**src/rtl/reg_file_ctrl_if.sv**
```systemverilog
// Command and response channels between a requester and the register-file sequencer.
// The master drives commands and accepts responses; the slave is the sequencer.
interface reg_file_ctrl_if #(
  parameter int DATA_WIDTH = 16,
  parameter int ADDR_WIDTH = 3
);
  logic                  Cmd_Valid;
  logic                  Cmd_Ready;
  logic                  Cmd_Wr;
  logic [ADDR_WIDTH-1:0] Cmd_Addr;
  logic [ADDR_WIDTH-1:0] Cmd_Len;
  logic [DATA_WIDTH-1:0] Cmd_Data;
  logic                  Rsp_Valid;
  logic                  Rsp_Ready;
  logic [DATA_WIDTH-1:0] Rsp_Data;
  logic [ADDR_WIDTH-1:0] Rsp_Addr;
  logic                  Rsp_Last;

  modport master (
    output Cmd_Valid, Cmd_Wr, Cmd_Addr, Cmd_Len, Cmd_Data, Rsp_Ready,
    input  Cmd_Ready, Rsp_Valid, Rsp_Data, Rsp_Addr, Rsp_Last
  );

  modport slave (
    input  Cmd_Valid, Cmd_Wr, Cmd_Addr, Cmd_Len, Cmd_Data, Rsp_Ready,
    output Cmd_Ready, Rsp_Valid, Rsp_Data, Rsp_Addr, Rsp_Last
  );
endinterface

```
**src/rtl/reg_file_ctrl.sv**
```systemverilog
// Sole master of an 8x16 register file: single-beat writes, wrapping burst reads
// returned one beat at a time over a valid/ready response channel.
module reg_file_ctrl #(
  parameter int DATA_WIDTH = 16,
  parameter int ADDR_WIDTH = 3
) (
  input  logic                  CLK,
  input  logic                  RST,
  reg_file_ctrl_if.slave        bus,
  output logic                  WrEn,
  output logic                  RdEn,
  output logic [ADDR_WIDTH-1:0] Address,
  output logic [DATA_WIDTH-1:0] WrData,
  input  logic [DATA_WIDTH-1:0] RdData
);

  typedef enum logic [2:0] {
    S_IDLE    = 3'd0,
    S_WRITE   = 3'd1,
    S_READ    = 3'd2,
    S_CAPTURE = 3'd3,
    S_RESP    = 3'd4
  } state_t;

  state_t                r_state,     w_state;
  logic                  r_cmd_ready, w_cmd_ready;
  logic                  r_wr_en,     w_wr_en;
  logic                  r_rd_en,     w_rd_en;
  logic [ADDR_WIDTH-1:0] r_address,   w_address;
  logic [DATA_WIDTH-1:0] r_wr_data,   w_wr_data;
  logic                  r_rsp_valid, w_rsp_valid;
  logic [DATA_WIDTH-1:0] r_rsp_data,  w_rsp_data;
  logic [ADDR_WIDTH-1:0] r_rsp_addr,  w_rsp_addr;
  logic                  r_rsp_last,  w_rsp_last;
  logic [ADDR_WIDTH-1:0] r_cur_addr,  w_cur_addr;
  logic [ADDR_WIDTH-1:0] r_cnt,       w_cnt;
  logic                  w_cmd_fire;
  logic [ADDR_WIDTH-1:0] w_addr_inc;

  // Cmd_Ready is only ever high in IDLE, so this alone qualifies acceptance.
  assign w_cmd_fire = bus.Cmd_Valid && r_cmd_ready;
  assign w_addr_inc = r_cur_addr + ADDR_WIDTH'(1);

  // Next-state and next-output decode.
  always_comb begin
    w_state     = r_state;
    w_cmd_ready = 1'b0;
    w_wr_en     = 1'b0;
    w_rd_en     = 1'b0;
    w_address   = r_address;
    w_wr_data   = r_wr_data;
    w_rsp_valid = r_rsp_valid;
    w_rsp_data  = r_rsp_data;
    w_rsp_addr  = r_rsp_addr;
    w_rsp_last  = r_rsp_last;
    w_cur_addr  = r_cur_addr;
    w_cnt       = r_cnt;
    case (r_state)
      S_IDLE: begin
        if (w_cmd_fire) begin
          w_address = bus.Cmd_Addr;
          if (bus.Cmd_Wr) begin
            w_state   = S_WRITE;
            w_wr_en   = 1'b1;
            w_wr_data = bus.Cmd_Data;
          end else begin
            w_state    = S_READ;
            w_rd_en    = 1'b1;
            w_cur_addr = bus.Cmd_Addr;
            w_cnt      = bus.Cmd_Len;
          end
        end else begin
          w_cmd_ready = 1'b1;
        end
      end
      S_WRITE: begin
        w_state     = S_IDLE;
        w_cmd_ready = 1'b1;
      end
      S_READ: begin
        w_state = S_CAPTURE;
      end
      // RdData only becomes valid after the edge that ends the RdEn cycle.
      S_CAPTURE: begin
        w_state     = S_RESP;
        w_rsp_valid = 1'b1;
        w_rsp_data  = RdData;
        w_rsp_addr  = r_cur_addr;
        w_rsp_last  = (r_cnt == '0);
      end
      S_RESP: begin
        if (r_rsp_valid && bus.Rsp_Ready) begin
          w_rsp_valid = 1'b0;
          if (r_cnt == '0) begin
            w_state = S_IDLE;
          end else begin
            w_state    = S_READ;
            w_rd_en    = 1'b1;
            w_cur_addr = w_addr_inc;
            w_address  = w_addr_inc;
            w_cnt      = r_cnt - ADDR_WIDTH'(1);
          end
        end else begin
          w_state = S_RESP;
        end
      end
      default: begin
        w_state = S_IDLE;
      end
    endcase
  end

  // State and output registers; reset aborts any operation in flight.
  always_ff @(posedge CLK or negedge RST) begin
    if (!RST) begin
      r_state     <= S_IDLE;
      r_cmd_ready <= 1'b0;
      r_wr_en     <= 1'b0;
      r_rd_en     <= 1'b0;
      r_address   <= '0;
      r_wr_data   <= '0;
      r_rsp_valid <= 1'b0;
      r_rsp_data  <= '0;
      r_rsp_addr  <= '0;
      r_rsp_last  <= 1'b0;
      r_cur_addr  <= '0;
      r_cnt       <= '0;
    end else begin
      r_state     <= w_state;
      r_cmd_ready <= w_cmd_ready;
      r_wr_en     <= w_wr_en;
      r_rd_en     <= w_rd_en;
      r_address   <= w_address;
      r_wr_data   <= w_wr_data;
      r_rsp_valid <= w_rsp_valid;
      r_rsp_data  <= w_rsp_data;
      r_rsp_addr  <= w_rsp_addr;
      r_rsp_last  <= w_rsp_last;
      r_cur_addr  <= w_cur_addr;
      r_cnt       <= w_cnt;
    end
  end

  assign bus.Cmd_Ready = r_cmd_ready;
  assign bus.Rsp_Valid = r_rsp_valid;
  assign bus.Rsp_Data  = r_rsp_data;
  assign bus.Rsp_Addr  = r_rsp_addr;
  assign bus.Rsp_Last  = r_rsp_last;
  assign WrEn          = r_wr_en;
  assign RdEn          = r_rd_en;
  assign Address       = r_address;
  assign WrData        = r_wr_data;

endmodule
```
**src/flat_wrapper.sv**
```systemverilog
// flat-port wrapper written by rule: the top's interface ports become plain ports
module reg_file_ctrl_flat 
#(
  parameter int DATA_WIDTH = 16,
  parameter int ADDR_WIDTH = 3
)
  (CLK, RST, WrEn, RdEn, Address, WrData, RdData, bus_Cmd_Valid, bus_Cmd_Wr, bus_Cmd_Addr, bus_Cmd_Len, bus_Cmd_Data, bus_Rsp_Ready, bus_Cmd_Ready, bus_Rsp_Valid, bus_Rsp_Data, bus_Rsp_Addr, bus_Rsp_Last);
  reg_file_ctrl_if #(.DATA_WIDTH(DATA_WIDTH), .ADDR_WIDTH(ADDR_WIDTH)) bus_i ();
  input  logic CLK;
  input  logic RST;
  output logic WrEn;
  output logic RdEn;
  output logic [ADDR_WIDTH-1:0] Address;
  output logic [DATA_WIDTH-1:0] WrData;
  input  logic [DATA_WIDTH-1:0] RdData;
  input wire logic [$bits(bus_i.Cmd_Valid)-1:0] bus_Cmd_Valid;
  input wire logic [$bits(bus_i.Cmd_Wr)-1:0] bus_Cmd_Wr;
  input wire logic [$bits(bus_i.Cmd_Addr)-1:0] bus_Cmd_Addr;
  input wire logic [$bits(bus_i.Cmd_Len)-1:0] bus_Cmd_Len;
  input wire logic [$bits(bus_i.Cmd_Data)-1:0] bus_Cmd_Data;
  input wire logic [$bits(bus_i.Rsp_Ready)-1:0] bus_Rsp_Ready;
  output wire logic [$bits(bus_i.Cmd_Ready)-1:0] bus_Cmd_Ready;
  output wire logic [$bits(bus_i.Rsp_Valid)-1:0] bus_Rsp_Valid;
  output wire logic [$bits(bus_i.Rsp_Data)-1:0] bus_Rsp_Data;
  output wire logic [$bits(bus_i.Rsp_Addr)-1:0] bus_Rsp_Addr;
  output wire logic [$bits(bus_i.Rsp_Last)-1:0] bus_Rsp_Last;
  assign bus_i.Cmd_Valid = bus_Cmd_Valid;
  assign bus_i.Cmd_Wr = bus_Cmd_Wr;
  assign bus_i.Cmd_Addr = bus_Cmd_Addr;
  assign bus_i.Cmd_Len = bus_Cmd_Len;
  assign bus_i.Cmd_Data = bus_Cmd_Data;
  assign bus_i.Rsp_Ready = bus_Rsp_Ready;
  assign bus_Cmd_Ready = bus_i.Cmd_Ready;
  assign bus_Rsp_Valid = bus_i.Rsp_Valid;
  assign bus_Rsp_Data = bus_i.Rsp_Data;
  assign bus_Rsp_Addr = bus_i.Rsp_Addr;
  assign bus_Rsp_Last = bus_i.Rsp_Last;
  reg_file_ctrl #(.DATA_WIDTH(DATA_WIDTH), .ADDR_WIDTH(ADDR_WIDTH)) u_core (.CLK(CLK), .RST(RST), .bus(bus_i), .WrEn(WrEn), .RdEn(RdEn), .Address(Address), .WrData(WrData), .RdData(RdData));
endmodule
```
**config.mk**
```make
export PLATFORM = asap7
export DESIGN_NAME = reg_file_ctrl_flat
export DESIGN_NICKNAME = d
export VERILOG_FILES = /design/src/rtl/reg_file_ctrl_if.sv /design/src/rtl/reg_file_ctrl.sv /design/src/flat_wrapper.sv
export SDC_FILE = /design/constraint.sdc
export NUM_CORES = 1
export LEC_CHECK = 0
export ABC_AREA = 1
export BUFFER_PORTS_ARGS = -buffer_cell BUFx2_ASAP7_75t_R
export CORE_ASPECT_RATIO = 1.75
export CORE_UTILIZATION = 47
export CORNER = TC
export DETAILED_ROUTE_END_ITERATION = 10
export GPL_ROUTABILITY_DRIVEN = 0
export PLACE_DENSITY = 0.74
export SYNTH_ARGS = -nofsm -noshare
export SYNTH_HDL_FRONTEND = slang
export SYNTH_SLANG_ARGS = --single-unit
export TNS_END_PERCENT = 30
```
**constraint.sdc**
```tcl
# times in ps, capacitances in fF
create_clock -name CLK -period 300 [get_ports CLK]
set_input_delay 30 -clock CLK [delete_from_list [all_inputs] [get_ports CLK]]
set_output_delay 30 -clock CLK [all_outputs]
set_load 5 [all_outputs]
```
**asap7_excerpts/config.mk**
```make
# Excerpt of asap7/config.mk
# The design's config.mk overrides what is set with ?=.
export DONT_USE_CELLS          = *x1p*_ASAP7* *xp*_ASAP7*
export DONT_USE_CELLS          += SDF* ICG*
export IO_PLACER_H             ?= M4
export IO_PLACER_V             ?= M5
export MIN_ROUTING_LAYER       ?= M2
export MIN_CLK_ROUTING_LAYER   ?= M4
export MAX_ROUTING_LAYER       ?= M7
```
**asap7_excerpts/tech.lef**
```lef
# Excerpt of asap7/lef/asap7_tech_1x_201209.lef
LAYER M2
  TYPE ROUTING ;
  DIRECTION HORIZONTAL ;
  WIDTH 0.018 ;
  PITCH 0.045 0.036 ;
END M2
LAYER M3
  TYPE ROUTING ;
  DIRECTION VERTICAL ;
  PITCH 0.036 ;
  WIDTH 0.018 ;
END M3
LAYER M4
  TYPE ROUTING ;
  DIRECTION HORIZONTAL ;
  PITCH 0.048 ;
  WIDTH 0.024 ;
END M4
LAYER M5
  TYPE ROUTING ;
  DIRECTION VERTICAL ;
  PITCH 0.048 ;
  WIDTH 0.024 ;
END M5
LAYER M6
  TYPE ROUTING ;
  DIRECTION HORIZONTAL ;
  PITCH 0.064 ;
  WIDTH 0.032 ;
END M6
LAYER M7
  TYPE ROUTING ;
  DIRECTION VERTICAL ;
  PITCH 0.064 ;
  WIDTH 0.032 ;
  TYPE ROUTING ;
  DIRECTION VERTICAL ;
END M7
# Excerpt of asap7/lef/asap7sc7p5t_28_R_1x_220121a.lef
SITE asap7sc7p5t
  CLASS CORE ;
  SIZE 0.054 BY 0.270 ;
END asap7sc7p5t
```
**asap7_excerpts/setRC.tcl**
```tcl
# Excerpt of asap7/setRC.tcl
# Resistance in kohm and capacitance in fF, per um of wire. Final timing uses extracted values instead.
set_layer_rc -layer M2 -resistance 4.62311E-02 -capacitance 1.84542E-01
set_layer_rc -layer M3 -resistance 3.63251E-02 -capacitance 1.53955E-01
set_layer_rc -layer M4 -resistance 2.03083E-02 -capacitance 1.89434E-01
set_layer_rc -layer M5 -resistance 1.93005E-02 -capacitance 1.71593E-01
set_layer_rc -layer M6 -resistance 1.18619E-02 -capacitance 1.76146E-01
set_layer_rc -layer M7 -resistance 1.25311E-02 -capacitance 1.47030E-01
set_wire_rc -signal -resistance 3.23151E-02 -capacitance 1.73323E-01
set_wire_rc -clock -resistance 5.13971E-02 -capacitance 1.44549E-01
```
**asap7_excerpts/cells.lib**
```liberty
/* An excerpt, not the whole library; the values are those that the flow read. It holds, for a
   selection of cell families, the type with the most instances after synthesis of run 1. Some cells
   of the worst setup path after layout of run 1 are included. Some of that path's arcs have their
   delay table, in full. Units and nominal conditions, the same in each file, are given once.
   Everything else is left out. */
/* asap7/lib/NLDM/asap7sc7p5t_INVBUF_RVT_TT_nldm_220122.lib.gz */
library (asap7sc7p5t_INVBUF_RVT_TT_nldm_211120) {
  delay_model : table_lookup;
  capacitive_load_unit (1,ff);
  leakage_power_unit : "1pW";
  time_unit : "1ps";
  voltage_unit : "1V";
  input_threshold_pct_fall : 50;
  input_threshold_pct_rise : 50;
  nom_temperature : 25;
  nom_voltage : 0.7;
  output_threshold_pct_fall : 50;
  output_threshold_pct_rise : 50;
  slew_lower_threshold_pct_fall : 10;
  slew_lower_threshold_pct_rise : 10;
  slew_upper_threshold_pct_fall : 90;
  slew_upper_threshold_pct_rise : 90;
  operating_conditions (PVT_0P7V_25C) {
    process : 1;
    temperature : 25;
    voltage : 0.7;
  }
  lu_table_template (delay_template_7x7_x1) {
    variable_1 : input_net_transition;
    variable_2 : total_output_net_capacitance;
  }
  cell (BUFx6f_ASAP7_75t_R) {
    area : 0.1458;
    pin (Y) {
      direction : output;
      function : "A";
      max_capacitance : 184.32;
      timing () {
        related_pin : "A";
        timing_sense : positive_unate;
        timing_type : combinational;
        cell_rise (delay_template_7x7_x1) {
          index_1 ("5, 10, 20, 40, 80, 160, 320");
          index_2 ("2.88, 5.76, 11.52, 23.04, 46.08, 92.16, 184.32");
          values ( \
            "14.6889, 17.1104, 21.3629, 29.3102, 44.8283, 75.684, 137.297", \
            "16.4199, 18.8364, 23.095, 31.0416, 46.5694, 77.4367, 139.047", \
            "19.7255, 22.1322, 26.3731, 34.3126, 49.7557, 80.5637, 142.182", \
            "24.7103, 27.1907, 31.4782, 39.4574, 54.9336, 85.8037, 147.427", \
            "31.5073, 34.1041, 38.4662, 46.4557, 61.9693, 92.7839, 154.335", \
            "40.4254, 43.3018, 47.886, 55.9021, 71.342, 102.21, 164.215", \
            "51.7087, 55.0676, 60.1395, 68.4044, 83.7605, 114.497, 176.085" \
          );
        }
      }
    }
    pin (A) {
      direction : input;
      capacitance : 1.20287;
    }
  }
  cell (INVx1_ASAP7_75t_R) {
    area : 0.04374;
    leakage_power () {
      value : 51.1588;
    }
    pin (Y) {
      direction : output;
      function : "!A";
      max_capacitance : 46.08;
    }
    pin (A) {
      direction : input;
      capacitance : 0.619928;
    }
  }
}
/* asap7/lib/NLDM/asap7sc7p5t_SEQ_RVT_TT_nldm_220123.lib */
library (asap7sc7p5t_SEQ_RVT_TT_nldm_220123) {
  cell (DFFASRHQNx1_ASAP7_75t_R) {
    area : 0.37908;
    leakage_power () {
      value : 288.555;
    }
    pin (QN) {
      direction : output;
      function : "IQN";
      max_capacitance : 46.08;
    }
    pin (CLK) {
      direction : input;
      capacitance : 0.462899;
    }
    pin (D) {
      direction : input;
      capacitance : 0.561679;
    }
    pin (RESETN) {
      direction : input;
      capacitance : 0.73979;
    }
    pin (SETN) {
      direction : input;
      capacitance : 1.07945;
    }
    ff (IQN,IQNN) {
      clear : "!SETN";
      clocked_on : "CLK";
      next_state : "!D";
      preset : "!RESETN";
    }
  }
}
/* asap7/lib/NLDM/asap7sc7p5t_SIMPLE_RVT_TT_nldm_211120.lib.gz */
library (asap7sc7p5t_SIMPLE_RVT_TT_nldm_211120) {
  lu_table_template (delay_template_7x7_x1) {
    variable_1 : input_net_transition;
    variable_2 : total_output_net_capacitance;
  }
  cell (NAND2x1_ASAP7_75t_R) {
    area : 0.08748;
    leakage_power () {
      value : 91.2355;
    }
    pin (Y) {
      direction : output;
      function : "(!A) + (!B)";
      max_capacitance : 46.08;
    }
    pin (A) {
      direction : input;
      capacitance : 0.990183;
    }
    pin (B) {
      direction : input;
      capacitance : 0.990331;
    }
  }
  cell (NOR2x1_ASAP7_75t_R) {
    area : 0.08748;
    pin (Y) {
      direction : output;
      function : "(!A * !B)";
      max_capacitance : 46.08;
      timing () {
        related_pin : "B";
        timing_sense : negative_unate;
        timing_type : combinational;
        cell_fall (delay_template_7x7_x1) {
          index_1 ("5, 10, 20, 40, 80, 160, 320");
          index_2 ("0.72, 1.44, 2.88, 5.76, 11.52, 23.04, 46.08");
          values ( \
            "7.43746, 9.9339, 14.7059, 24.0768, 42.7838, 80.1094, 154.764", \
            "9.06089, 11.5417, 16.4448, 25.7787, 44.5342, 81.8424, 156.466", \
            "11.6821, 14.8341, 19.867, 29.299, 48.0189, 85.2409, 159.968", \
            "15.2783, 19.5744, 26.2043, 36.3938, 55.0684, 92.5107, 166.811", \
            "20.1884, 25.9605, 35.1044, 48.7026, 69.7167, 107.044, 181.205", \
            "26.9752, 34.8514, 47.2917, 66.0905, 94.0984, 135.964, 210.14", \
            "36.3657, 47.0843, 63.6853, 89.4632, 127.108, 184.665, 268.804" \
          );
        }
      }
    }
    pin (A) {
      direction : input;
      capacitance : 1.00136;
    }
    pin (B) {
      direction : input;
      capacitance : 1.01718;
    }
  }
}
```
* Word level (Yosys, flattened, before mapping)
Index checks and enable logic that the tools add are counted.
Storage, ports and cells: register bits 52, RAM bits 0, output and inout port bits 43, bits in read-only memories 0, bits in latches 0, logic and storage cells 61, memories kept 0
Operators by class: bitwise gates (word level) 0, add/subtract/negate cells 2, mux-type cells 29, reductions and logical operators 10, equality and inequality tests 8, div/mod/pow operators 0, magnitude comparators 0, multiply operators 0, shift-type cells 0
Operators with widths (number):
- two-way mux 3 bit | 11
- case mux 3 bit (2 select lines) | 3
- case mux 3 bit (4 select lines) | 1
- two-way mux 1 bit | 9
- == test 3 x 2 -> 1 bit, second input constant | 2
- zero test 3 bit | 2
- case mux 1 bit (2 select lines) | 3
- AND reduction 5 bit | 1
- two-way mux 2 bit | 2
- != test 2 x 1 -> 1 bit, second input constant | 2
- != test 2 bit, second input constant | 2
- AND reduction 4 bit | 1
- nonzero test 2 bit | 2
- adder 3 x 1 -> 3 bit, second input constant | 1
- == test 3 x 1 -> 1 bit, second input constant | 1
- == test 3 bit, second input constant | 1
- AND reduction 3 bit | 1
- subtractor 3 x 1 -> 3 bit, second input constant | 1
- logical AND 1 bit | 2
- AND reduction 2 bit | 1

* Depth between registers and ports, before layout
Gate-level depths: netlist of run 1.
depth after elaboration 4, gate-level depth with buffers 6

* Worst setup path before layout of run 1
OpenSTA, ideal clock, no wires.
kind reg-to-reg, start point reg u_core.r_state[1], end point reg u_core.r_wr_data[0], in the netlist u_core.WrData[0], clock period less this slack 249.1 ps, path buffers 1, arrival 230.3 ps, data required time 281.2 ps, path slack 50.9 ps, cell stages (with the launch flop) 6, cells stage by stage DFFASRHQNx1 NAND2x2 NOR2x1 NAND2x2 BUFx3 OA21x2
On the way: word-level cells in the longest chain between the ends 2
Ends and longest elaborated chain:
- from (decl) | RTL line reg_file_ctrl.sv:25 | state_t r_state, w_state;
- from (signal assigned) | RTL line reg_file_ctrl.sv:129 | r_state <= w_state;
- zero test 3 bit | RTL line reg_file_ctrl.sv:58 | case (r_state)
- AND reduction 3 bit (no source line)
- to (signal assigned) | RTL line reg_file_ctrl.sv:134 | r_wr_data <= w_wr_data;
- to (decl) | RTL line reg_file_ctrl.sv:30 | logic [DATA_WIDTH-1:0] r_wr_data, w_wr_data;
No other way between the ends. A chain may end at the register's enable or synchronous reset.

* Final worst setup path of run 1
start point reg u_core.r_state[1], end point reg u_core.r_wr_data[5], in the netlist u_core.WrData[5]
The elaborated chain is that of the path after synthesis.

* Cells and area after synthesis of run 1, for the excerpt's cell types
Cells by type:
- INVx1 | number 60, area 2.624 sq um
- DFFASRHQNx1 | number 52, area 19.712 sq um
- NAND2x1 | number 31, area 2.712 sq um
- NOR2x1 | number 24, area 2.100 sq um
- BUFx6f | number 1, area 0.146 sq um
- other types (21) | number 98, area 11.008 sq um
- total | number 266, area 38.302 sq um

* Slew, load and delay along the final worst setup path of run 1
With extracted wires. A load is pins plus wire; the timer also models wire resistance, so a delay can differ from the table's value at that load.
Launch: kind reg-to-reg, launch clock arrival 58.5 ps
Arcs:
- DFFASRHQNx1 | pins CLK -> QN, edges rise -> fall, wire delay to the input 0.0 ps, input transition 28.7 ps, fanout 5, load capacitance 5.55 fF, cell delay 87.0 ps
- NAND2x2 | pins B -> Y, edges fall -> rise, wire delay to the input 0.4 ps, input transition 56.8 ps, fanout 9, load capacitance 10.12 fF, cell delay 44.0 ps
- NOR2x1 | pins B -> Y, edges rise -> fall, wire delay to the input 0.6 ps, input transition 59.4 ps, fanout 2, load capacitance 3.11 fF, cell delay 31.4 ps
- NAND2x2 | pins A -> Y, edges fall -> rise, wire delay to the input 0.2 ps, input transition 35.0 ps, fanout 1, load capacitance 1.23 fF, cell delay 19.2 ps
- BUFx6f | pins A -> Y, edges rise -> rise, wire delay to the input 0.0 ps, input transition 18.5 ps, fanout 33, load capacitance 29.15 fF, cell delay 35.3 ps
- OA21x2 | pins A2 -> Y, edges rise -> rise, wire delay to the input 5.5 ps, input transition 53.7 ps, fanout 1, load capacitance 0.70 fF, cell delay 30.9 ps
End of the path: arrival 313.1 ps, data required time 342.8 ps, path slack 29.7 ps

==> impl_metrics.json, run 1 <==
{
  "drive_above_1_share": 0.371,
  "synth_adder_area_share": 0,
  "grt-ovfl-total": 0,
  "ys_types": 26,
  "grt_max_degree": 53,
  "critPathCaptureType": "flip-flop",
  "dr.pass1.iters": 2,
  "grt_pass1_vias": 2737,
  "clk_pin_slew_ps": 29,
  "cts_buffers": 5,
  "cts_buffer_depth": 2,
  "ys_seq_area_frac": 0.515,
  "tightestPinTransition_ps": 232,
  "syn_area_um2": 38.3,
  "final.setup.worst_slack_ps": 29.7,
  "drv_slew": 0,
  "grt_pass1_wl_um": 1240,
  "finalPower_mw": 1.13,
  "cts_tree": "done",
  "outcome": "finished clean",
  "p_per_area_nw_per_um2": 21800,
  "wirelength_um": 747,
  "areaGrowthSynthToFinish_pct": 36.2,
  "cts_root_buf": "BUFx4",
  "wl_per_cell_um": 1.42,
  "h-tree-depth": 2,
  "synth-xor-area-share": 0.0167,
  "initialDrtViolationCount": 58,
  "crit_required_ps": 343,
  "leakage_nw": 33.2,
  "cp_slowest_stage_delay_ps": 87,
  "arrival_ps": 313,
  "dp.final_hpwl_um": 578,
  "yosys.area_share.simple": 0.193,
  "ir_drop_mv": 6.30,
  "cp_common_cell": "NAND2x2",
  "vias_per_cell": 5.26,
  "cp.buffers_inverters": 1,
  "ant_nets": 0,
  "cpMaxStageDelayCell": "DFFASRHQNx1",
  "vias": 2760,
  "fin_skew_ps": 3.98,
  "hold_ws_ps": 1.29,
  "timing.final.crit_share": 0.901,
  "ys_ff_latch": 52,
  "die_w_um": 8.82,
  "rsz0062_at_grt": "false",
  "hold_viol_final": 0,
  "dp_slack_ps": 34.1,
  "syn_avg_cell_area_um2": 0.144,
  "start_kind": "flip-flop",
  "relSlewSlack": 0.275,
  "cap_violations": 0,
  "clock-sinks": 52,
  "crit_chain": "NAND2x2, NOR2x1, NAND2x2, BUFx6f, OA21x2",
  "period_minus_slack_ps": 270,
  "crit_type": "flip-flop to flip-flop",
  "start_util": 0.489,
  "synth_comb_area_leader": "simple AND/OR/NAND/NOR gates",
  "synth_compound_area_frac": 0.179,
  "grtUsageTotal": 0.0798,
  "place.port_buffers": 85,
  "cp_max_fo": 33,
  "clock_latency_ps": 59,
  "drc": 0,
  "final_nets": 481,
  "die-area_um2": 123,
  "fin_setup_tns_ps": 0,
  "max_freq_mhz": 3700,
  "postCtsResizedCells": 0,
  "core_um2": 78.4,
  "setup_violations": 0,
  "critPathTopFamily": "simple AND/OR/NAND/NOR gates",
  "die_h_um": 13.9,
  "yosys_warnings": 1,
  "diodes": 0,
  "rows": 43,
  "netlist_instances": 266,
  "pin_count": 86,
  "worst_hold_path_type": "input pin to flip-flop"
}
## worst paths after layout
| kind | from | end | slack [ps] | cells past startpoint |
|---|---|---|---|---|
| worst max register to register | u_core.r_state[1]$_DFFE_PN0P_ | u_core.WrData[5]$_DFFE_PN0P_ | 30 | 5 |
| worst min register to register | u_core.Address[0]$_DFFE_PN0P_ | u_core.Address[0]$_DFFE_PN0P_ | 64 | 3 |
| worst max-delay path | u_core.r_state[1]$_DFFE_PN0P_ | u_core.WrData[5]$_DFFE_PN0P_ | 30 | 5 |
| max in group asynchronous | RST | u_core.bus.Rsp_Data[1]$_DFFE_PN0P_ | 241 | 1 |
| worst min-delay path | bus_Cmd_Wr | u_core.r_state[1]$_DFFE_PN0P_ | 1 | 3 |
| min in group asynchronous | RST | u_core.Address[1]$_DFFE_PN0P_ | 7 | 1 |
## metrics by stage
stage	cell area [µm²]	utilization	cells
5_1_grt	52.2	0.665	525
3_5_place_dp	48.7	0.622	482
4_1_cts	52.2	0.665	525
6_report	52.2	0.665	525
3_3_place_gp	48.7	0.622	482
2_1_floorplan	40.5	-	317
## registers in the layout, summed over array words and instances (netlist names)
register              count
u_core.bus.Rsp_Valid      1
u_core.bus.Rsp_Last       1
u_core.bus.Rsp_Data      16
u_core.bus.Cmd_Ready      1
u_core.r_cur_addr         3
u_core.WrData            16
u_core.r_state            3
u_core.RdEn               1
u_core.bus.Rsp_Addr       3
u_core.r_cnt              3
u_core.WrEn               1
u_core.Address            3
## power by group
| group | leakage (nW) | internal, mW | total, mW | switching [mW] |
|---|---|---|---|---|
| combinational | 23.1 | 0.249 | 0.622 | 0.372 |
| clock | 1.04 | 0.0451 | 0.111 | 0.0656 |
| sequential | 9.03 | 0.329 | 0.403 | 0.0733 |
## final cells by class
cell class	instances	area (µm²)
tie	52	2.27
sequential	52	19.7
inverter	62	2.77
fill	445	26.2
clock inverter	2	0.175
clock buffer	6	0.685
timing repair buffer	123	9.13
multi-input combinational	142	14.9
tap	86	2.51
## cells by family after synthesis
kind of cell / after synthesis
flops: 52
xor+xnor: 4
simple gates: 72
other cells: 1
compound gates: 66
buf+inv: 71
## tightest hold or removal path, cell delays in order
cell	delay, ps
BUFx2	17
AO21x1	20
AOI22x1	10
## cells in the mapped netlist
cell	number	area (µm²)
OAI21x1	20	2.33
BUFx4f	2	0.233
AND3x1	2	0.175
OA211x2	1	0.117
NAND3x2	2	0.583
INVx4	1	0.0875
NAND2x1	31	2.71
TIEHIx1	1	0.0437
BUFx3	4	0.350
NAND3x1	7	1.12
OR2x2	1	0.0875
DFFASRHQNx1	52	19.7
AOI21x1	3	0.350
INVx1	60	2.62
BUFx6f	1	0.146
OA21x2	17	1.74
BUFx2	2	0.146
AOI211x1	1	0.175
XOR2x2	4	0.642
AND2x2	2	0.175
NOR2x2	1	0.146
AOI22x1	1	0.146
INVx2	1	0.0583
NAND2x2	2	0.292
NOR2x1	24	2.10
AO21x1	23	2.01
## metal layers
metal	part of all wire	wire length, µm	GRT usage	up-vias
M1	-	-	-	1095
M2	0.30	222	0.141	1461
M3	0.55	413	0.181	149
M4	0.080	60	0.0274	55
M5	0.066	49	0.0384	0
M6	0	0	0	0
M7	0	0	0	-
## what timing repair did
item                       CTS  global route
hold buffers                35             0
setup endpoints to repair    0             0
hold endpoints to repair    35             0
setup buffers                0             0
## cell usage in the layout (no fill, tap or decap)
cell / netlist / layout
AOI22x1: 1 / 1
BUFx2: 2 / 120
AOI211x1: 1 / 1
AOI21x1: 3 / 3
INVx3: 0 / 1
AND2x2: 2 / 2
NOR2x1: 24 / 24
BUFx6f: 1 / 2
NAND2x2: 2 / 2
DFFASRHQNx1: 52 / 52
XOR2x2: 4 / 4
BUFx8: 0 / 1
OA211x2: 1 / 1
INVx5: 0 / 1
INVx2: 1 / 1
TIEHIx1: 1 / 52
INVx4: 1 / 1
NAND2x1: 31 / 31
AND3x1: 2 / 2
BUFx3: 4 / 1
NAND3x2: 2 / 2
OR2x2: 1 / 1
NOR2x2: 1 / 1
OAI21x1: 20 / 20
NAND3x1: 7 / 7
OA21x2: 17 / 17
AO21x1: 23 / 23
INVx1: 60 / 60
BUFx4: 0 / 5
Power figures use the tool's default switching activity.
==> inputs of run 2 (changes only) <==
Settings changed: PLACE_DENSITY 0.74 to 0.76.
==> impl_metrics.json, run 2 (synthesis results as in run 1) <==
{
  "outcome": "finished, violations left",
  "violations": "negative hold slack",
  "tightestPinTransition_ps": 179,
  "vias": 2770,
  "worst_hold_path_type": "input pin to async pin",
  "drv_slew": 0,
  "die-area_um2": 123,
  "period_minus_slack_ps": 273,
  "grt-ovfl-total": 0,
  "p_sw_mw": 0.505,
  "hold_ws_ps": -3.56,
  "final_cell_mix": "BUFx2, INVx1, DFFASRHQNx1, TIEHIx1, NAND2x1",
  "p_sw_frac": 0.447,
  "sequentialPowerShare": 0.356,
  "grt_pass1_wl_um": 1220,
  "relSlewSlack": 0.441,
  "vias_per_cell": 5.28,
  "postCtsResizedCells": 0,
  "cpMaxStageDelayCell": "DFFASRHQNx1",
  "place.port_buffers": 85,
  "cp.buffers_inverters": 1,
  "rsz0062_at_grt": "false",
  "nFillCells": 443,
  "grt_pass1_vias": 2830,
  "critPathTopFamily": "simple AND/OR/NAND/NOR gates",
  "grt.busiest_layer": "M3",
  "dr.pass1.iters": 4,
  "clkPwrFrac": 0.096,
  "clock_latency_ps": 58,
  "final_nets": 481,
  "critPathCaptureType": "flip-flop",
  "cts_buffer_depth": 2,
  "cts_root_buf": "BUFx4",
  "dp.final_hpwl_um": 559,
  "cts_buffers": 5,
  "cp_common_cell": "NAND2x2",
  "final_area_um2": 52.2,
  "max_freq_mhz": 3660,
  "m2_usage": 0.143,
  "cts_tree": "done",
  "grtUsageTotal": 0.0764,
  "arrival_ps": 315,
  "die_h_um": 13.9,
  "areaGrowthSynthToFinish_pct": 36.2,
  "pin_count": 86,
  "m4_usage": 0.0240,
  "wl_per_cell_um": 1.37,
  "m3_usage": 0.169,
  "crit_type": "flip-flop to flip-flop",
  "grt_max_degree": 53,
  "rows": 43,
  "leakage_nw": 33.2,
  "fin_setup_tns_ps": 0,
  "layout_commonest_cell": "BUFx2",
  "crit_required_ps": 342,
  "wirelength_um": 719,
  "ant_nets": 0,
  "crit_chain": "NAND2x2, NOR2x1, NAND2x2, BUFx6f, OA21x2",
  "cp_slowest_stage_delay_ps": 86,
  "cap_violations": 0,
  "p_int_mw": 0.625,
  "cp.depth": 5,
  "p_per_area_nw_per_um2": 21700,
  "p_comb_frac": 0.548,
  "r2r_cells": 5,
  "core_um2": 78.4,
  "start_util": 0.489,
  "reg2reg_setup_slack_ps": 27,
  "drive_above_1_share": 0.371,
  "die_w_um": 8.82,
  "clk_pin_slew_ps": 27,
  "clock-sinks": 52,
  "h-tree-depth": 2,
  "placement.cell_area_um2": 48.8,
  "fin_skew_ps": 3.97,
  "setup_violations": 0,
  "start_kind": "flip-flop",
  "diodes": 0,
  "drc": 0,
  "timing.final.crit_share": 0.910,
  "cp_max_fo": 33,
  "ir_drop_mv": 5.95,
  "initialDrtViolationCount": 32,
  "hold_viol_final": 3
}
==> run 2: cell count changes in the layout (fill, tap and decap cells not counted), sizes merged <==
cell	previous run	this run
BUF	129	130
INV	64	63
==> run 2: metal layers <==
layer	share of wire	vias up	routed length, µm
M7	0	-	0
M6	0	0	0
M5	0.064	0	46
M4	0.083	50	60
M3	0.53	142	381
M2	0.32	1483	231
M1	-	1095	-
==> run 2: worst reg2reg max path, stage by stage, from the launching register on <==
cell and delay (ps):
DFFASRHQNx1 86, NAND2x2 44, NOR2x1 32, NAND2x2 20, BUFx6f 35, OA21x2 39
==> run 2: what timing repair did <==
action,4_1_cts,5_1_grt
hold buffers,34,0
setup buffers,0,0
hold endpoints to repair,34,0
==> run 2: path summary, 6_finish.rpt <==
| kind | end | start |
|---|---|---|
| setup / recovery | u_core.WrData[5]$_DFFE_PN0P_ | u_core.r_state[1]$_DFFE_PN0P_ |
| hold reg to reg | u_core.Address[0]$_DFFE_PN0P_ | u_core.Address[0]$_DFFE_PN0P_ |
| hold / removal | u_core.Address[1]$_DFFE_PN0P_ | RST |
| min in group CLK | u_core.r_state[1]$_DFFE_PN0P_ | bus_Cmd_Wr |
| max in group asynchronous | u_core.bus.Rsp_Data[8]$_DFFE_PN0P_ | RST |
| setup reg to reg | u_core.WrData[5]$_DFFE_PN0P_ | u_core.r_state[1]$_DFFE_PN0P_ |
==> run 2: area by class of cell <==
cell class / instances / area (µm²) / share of cell area
inverters: 62 / 2.77 / 0.0531
clock inverters: 1 / 0.0875 / 0.00168
clock buffers: 7 / 0.758 / 0.0145
well taps: 86 / 2.51 / 0.0481
multi-input cells: 142 / 14.9 / 0.286
repair buffers: 123 / 9.14 / 0.175
tie cells: 52 / 2.27 / 0.0436
flip-flops and latches: 52 / 19.7 / 0.378
==> run 2: stage by stage <==
stage | hold slack, ps | total power [mW] | util | std cells | worst slack [ps]
final | -3.56 | 1.13 | 0.665 | 525 | 27.1
after global routing | 0.519 | 1.18 | 0.665 | 525 | 20.5
after CTS | 1.47 | 1.14 | 0.665 | 525 | 30.6
after detailed placement | 55.1 | 1.03 | 0.623 | 483 | 37.1
after global placement | 54.8 | 1.02 | 0.623 | 483 | 42.0
after floorplan | 8.84 | 0.895 | - | 317 | 50.9
==> run 2: power by group through the flow <==
stage,Sequential [mW],Clock (mW),Combinational [mW]
global placement,0.408,0,0.609
finish,0.403,0.108,0.620
global route,0.410,0.117,0.650
detailed placement,0.409,0,0.616
floorplan,0.398,0,0.498
CTS,0.403,0.112,0.625
==> inputs of run 3 (changes only) <==
Settings changed: CORE_UTILIZATION 47 to 50, PLACE_DENSITY 0.76 to 0.8.
==> impl_metrics.json, run 3 (synthesis results as in run 1) <==
{
  "outcome": "finished clean",
  "timing.final.crit_share": 0.931,
  "placement.cell_area_um2": 48.8,
  "vias_per_cell": 5.26,
  "cts_tree": "done",
  "dp.final_hpwl_um": 571,
  "fin_setup_tns_ps": 0,
  "pin_count": 86,
  "start_util": 0.513,
  "die_h_um": 13.6,
  "final_cell_mix": "BUFx2, INVx1, DFFASRHQNx1, TIEHIx1, NAND2x1",
  "relSlewSlack": 0.250,
  "worst_hold_path_type": "input pin to flip-flop",
  "grt_max_degree": 53,
  "place.port_buffers": 85,
  "nFillCells": 396,
  "final_area_um2": 52.1,
  "max_freq_mhz": 3580,
  "setup_violations": 0,
  "clock_latency_ps": 58,
  "start_kind": "flip-flop",
  "grt_pass1_wl_um": 1210,
  "cts_buffer_depth": 2,
  "cap_violations": 0,
  "cts_root_buf": "BUFx4",
  "grt_pass1_vias": 2642,
  "drv_slew": 0,
  "die_w_um": 8.62,
  "dr.pass1.iters": 4,
  "hold_ws_ps": 1.61,
  "final_nets": 481,
  "whs_path_depth": 5,
  "critPathCaptureType": "flip-flop",
  "leakage_nw": 33.4,
  "ant_nets": 0,
  "rows": 42,
  "initialDrtViolationCount": 73,
  "h-tree-depth": 2,
  "r2r_cells": 5,
  "crit_type": "flip-flop to flip-flop",
  "arrival_ps": 320,
  "wl_per_cell_um": 1.44,
  "hold_viol_final": 0,
  "cts_buffers": 5,
  "vias": 2753,
  "areaGrowthSynthToFinish_pct": 36.1,
  "ir_drop_mv": 6.45,
  "p_per_area_nw_per_um2": 21800,
  "clk_pin_slew_ps": 28,
  "drive_above_1_share": 0.371,
  "grt-ovfl-total": 0,
  "diodes": 0,
  "drc": 0,
  "cp_max_fo": 13,
  "clock-sinks": 52,
  "fin_skew_ps": 4.40,
  "layout_commonest_cell": "BUFx2",
  "rsz0062_at_grt": "false",
  "cts_setup_buffers": 0,
  "core_um2": 74.7,
  "die-area_um2": 117,
  "grtUsageTotal": 0.0813,
  "wirelength_um": 753,
  "crit_required_ps": 341,
  "tightestPinTransition_ps": 240,
  "period_minus_slack_ps": 279
}
-- run 3: cell count changes in the layout (fill, tap and decap cells not counted) --
cell,before,now
INVx4,2,1
BUFx3,2,1
BUFx6f,2,3
BUFx2,120,121
-- run 3: through the flow --
step	setup WS, ps	cells	utilization	power [mW]
after global placement	35.8	481	0.654	1.02
after floorplan	50.9	317	-	0.895
final	20.7	523	0.698	1.14
after global routing	10.6	523	0.698	1.18
after CTS	23.0	522	0.697	1.14
after detailed placement	29.8	481	0.654	1.03
-- run 3: final cells by class --
type                            count  area (µm²)  share of cell area
Tie cell                           52        2.27              0.0436
Clock buffer                        8       0.831              0.0159
Tap cell                           84        2.45              0.0470
Sequential cell                    52        19.7               0.378
Inverter                           62        2.77              0.0531
Timing Repair Buffer              123        9.20               0.176
Multi-Input combinational cell    142        14.9               0.286
-- run 3: worst paths after layout --
check                                              start                                  end  slack, ps
setup / recovery           u_core.r_state[1]$_DFFE_PN0P_         u_core.WrData[3]$_DFFE_PN0P_         21
hold / removal                            bus_Cmd_Len[1]          u_core.r_cnt[1]$_DFFE_PN0P_          2
setup reg to reg           u_core.r_state[1]$_DFFE_PN0P_         u_core.WrData[3]$_DFFE_PN0P_         21
hold reg to reg            u_core.Address[1]$_DFFE_PN0P_        u_core.Address[1]$_DFFE_PN0P_         65
max in group asynchronous                            RST  u_core.bus.Rsp_Data[13]$_DFFE_PN0P_        237
min in group asynchronous                            RST        u_core.Address[2]$_DFFE_PN0P_          4
-- run 3: timing repair --
action                                 in CTS  in global routing
hold buffers                               33                  1
endpoints found under the hold margin      33                  1
gates resized for setup                     0                  0
-- run 3: report_power, final --
group / total (mW) / internal [mW] / leakage, nW / switching, mW
combinational: 0.627 / 0.251 / 23.4 / 0.376
sequential: 0.402 / 0.330 / 9.03 / 0.0719
clock: 0.108 / 0.0480 / 0.972 / 0.0597
-- run 3: critical path, stage by stage (launching register included) --
cell and delay (ps):
DFFASRHQNx1 87, NAND2x2 44, NOR2x1 32, NAND2x2 39
BUFx6f 34, OA21x2 24
-- run 3: per-layer routing --
metal,up-vias,track usage,wire (µm)
M7,-,0,0
M3,168,0.180,405
M2,1440,0.159,239
M1,1095,-,-
M6,0,0,0
M4,50,0.0204,57
M5,0,0.0387,51
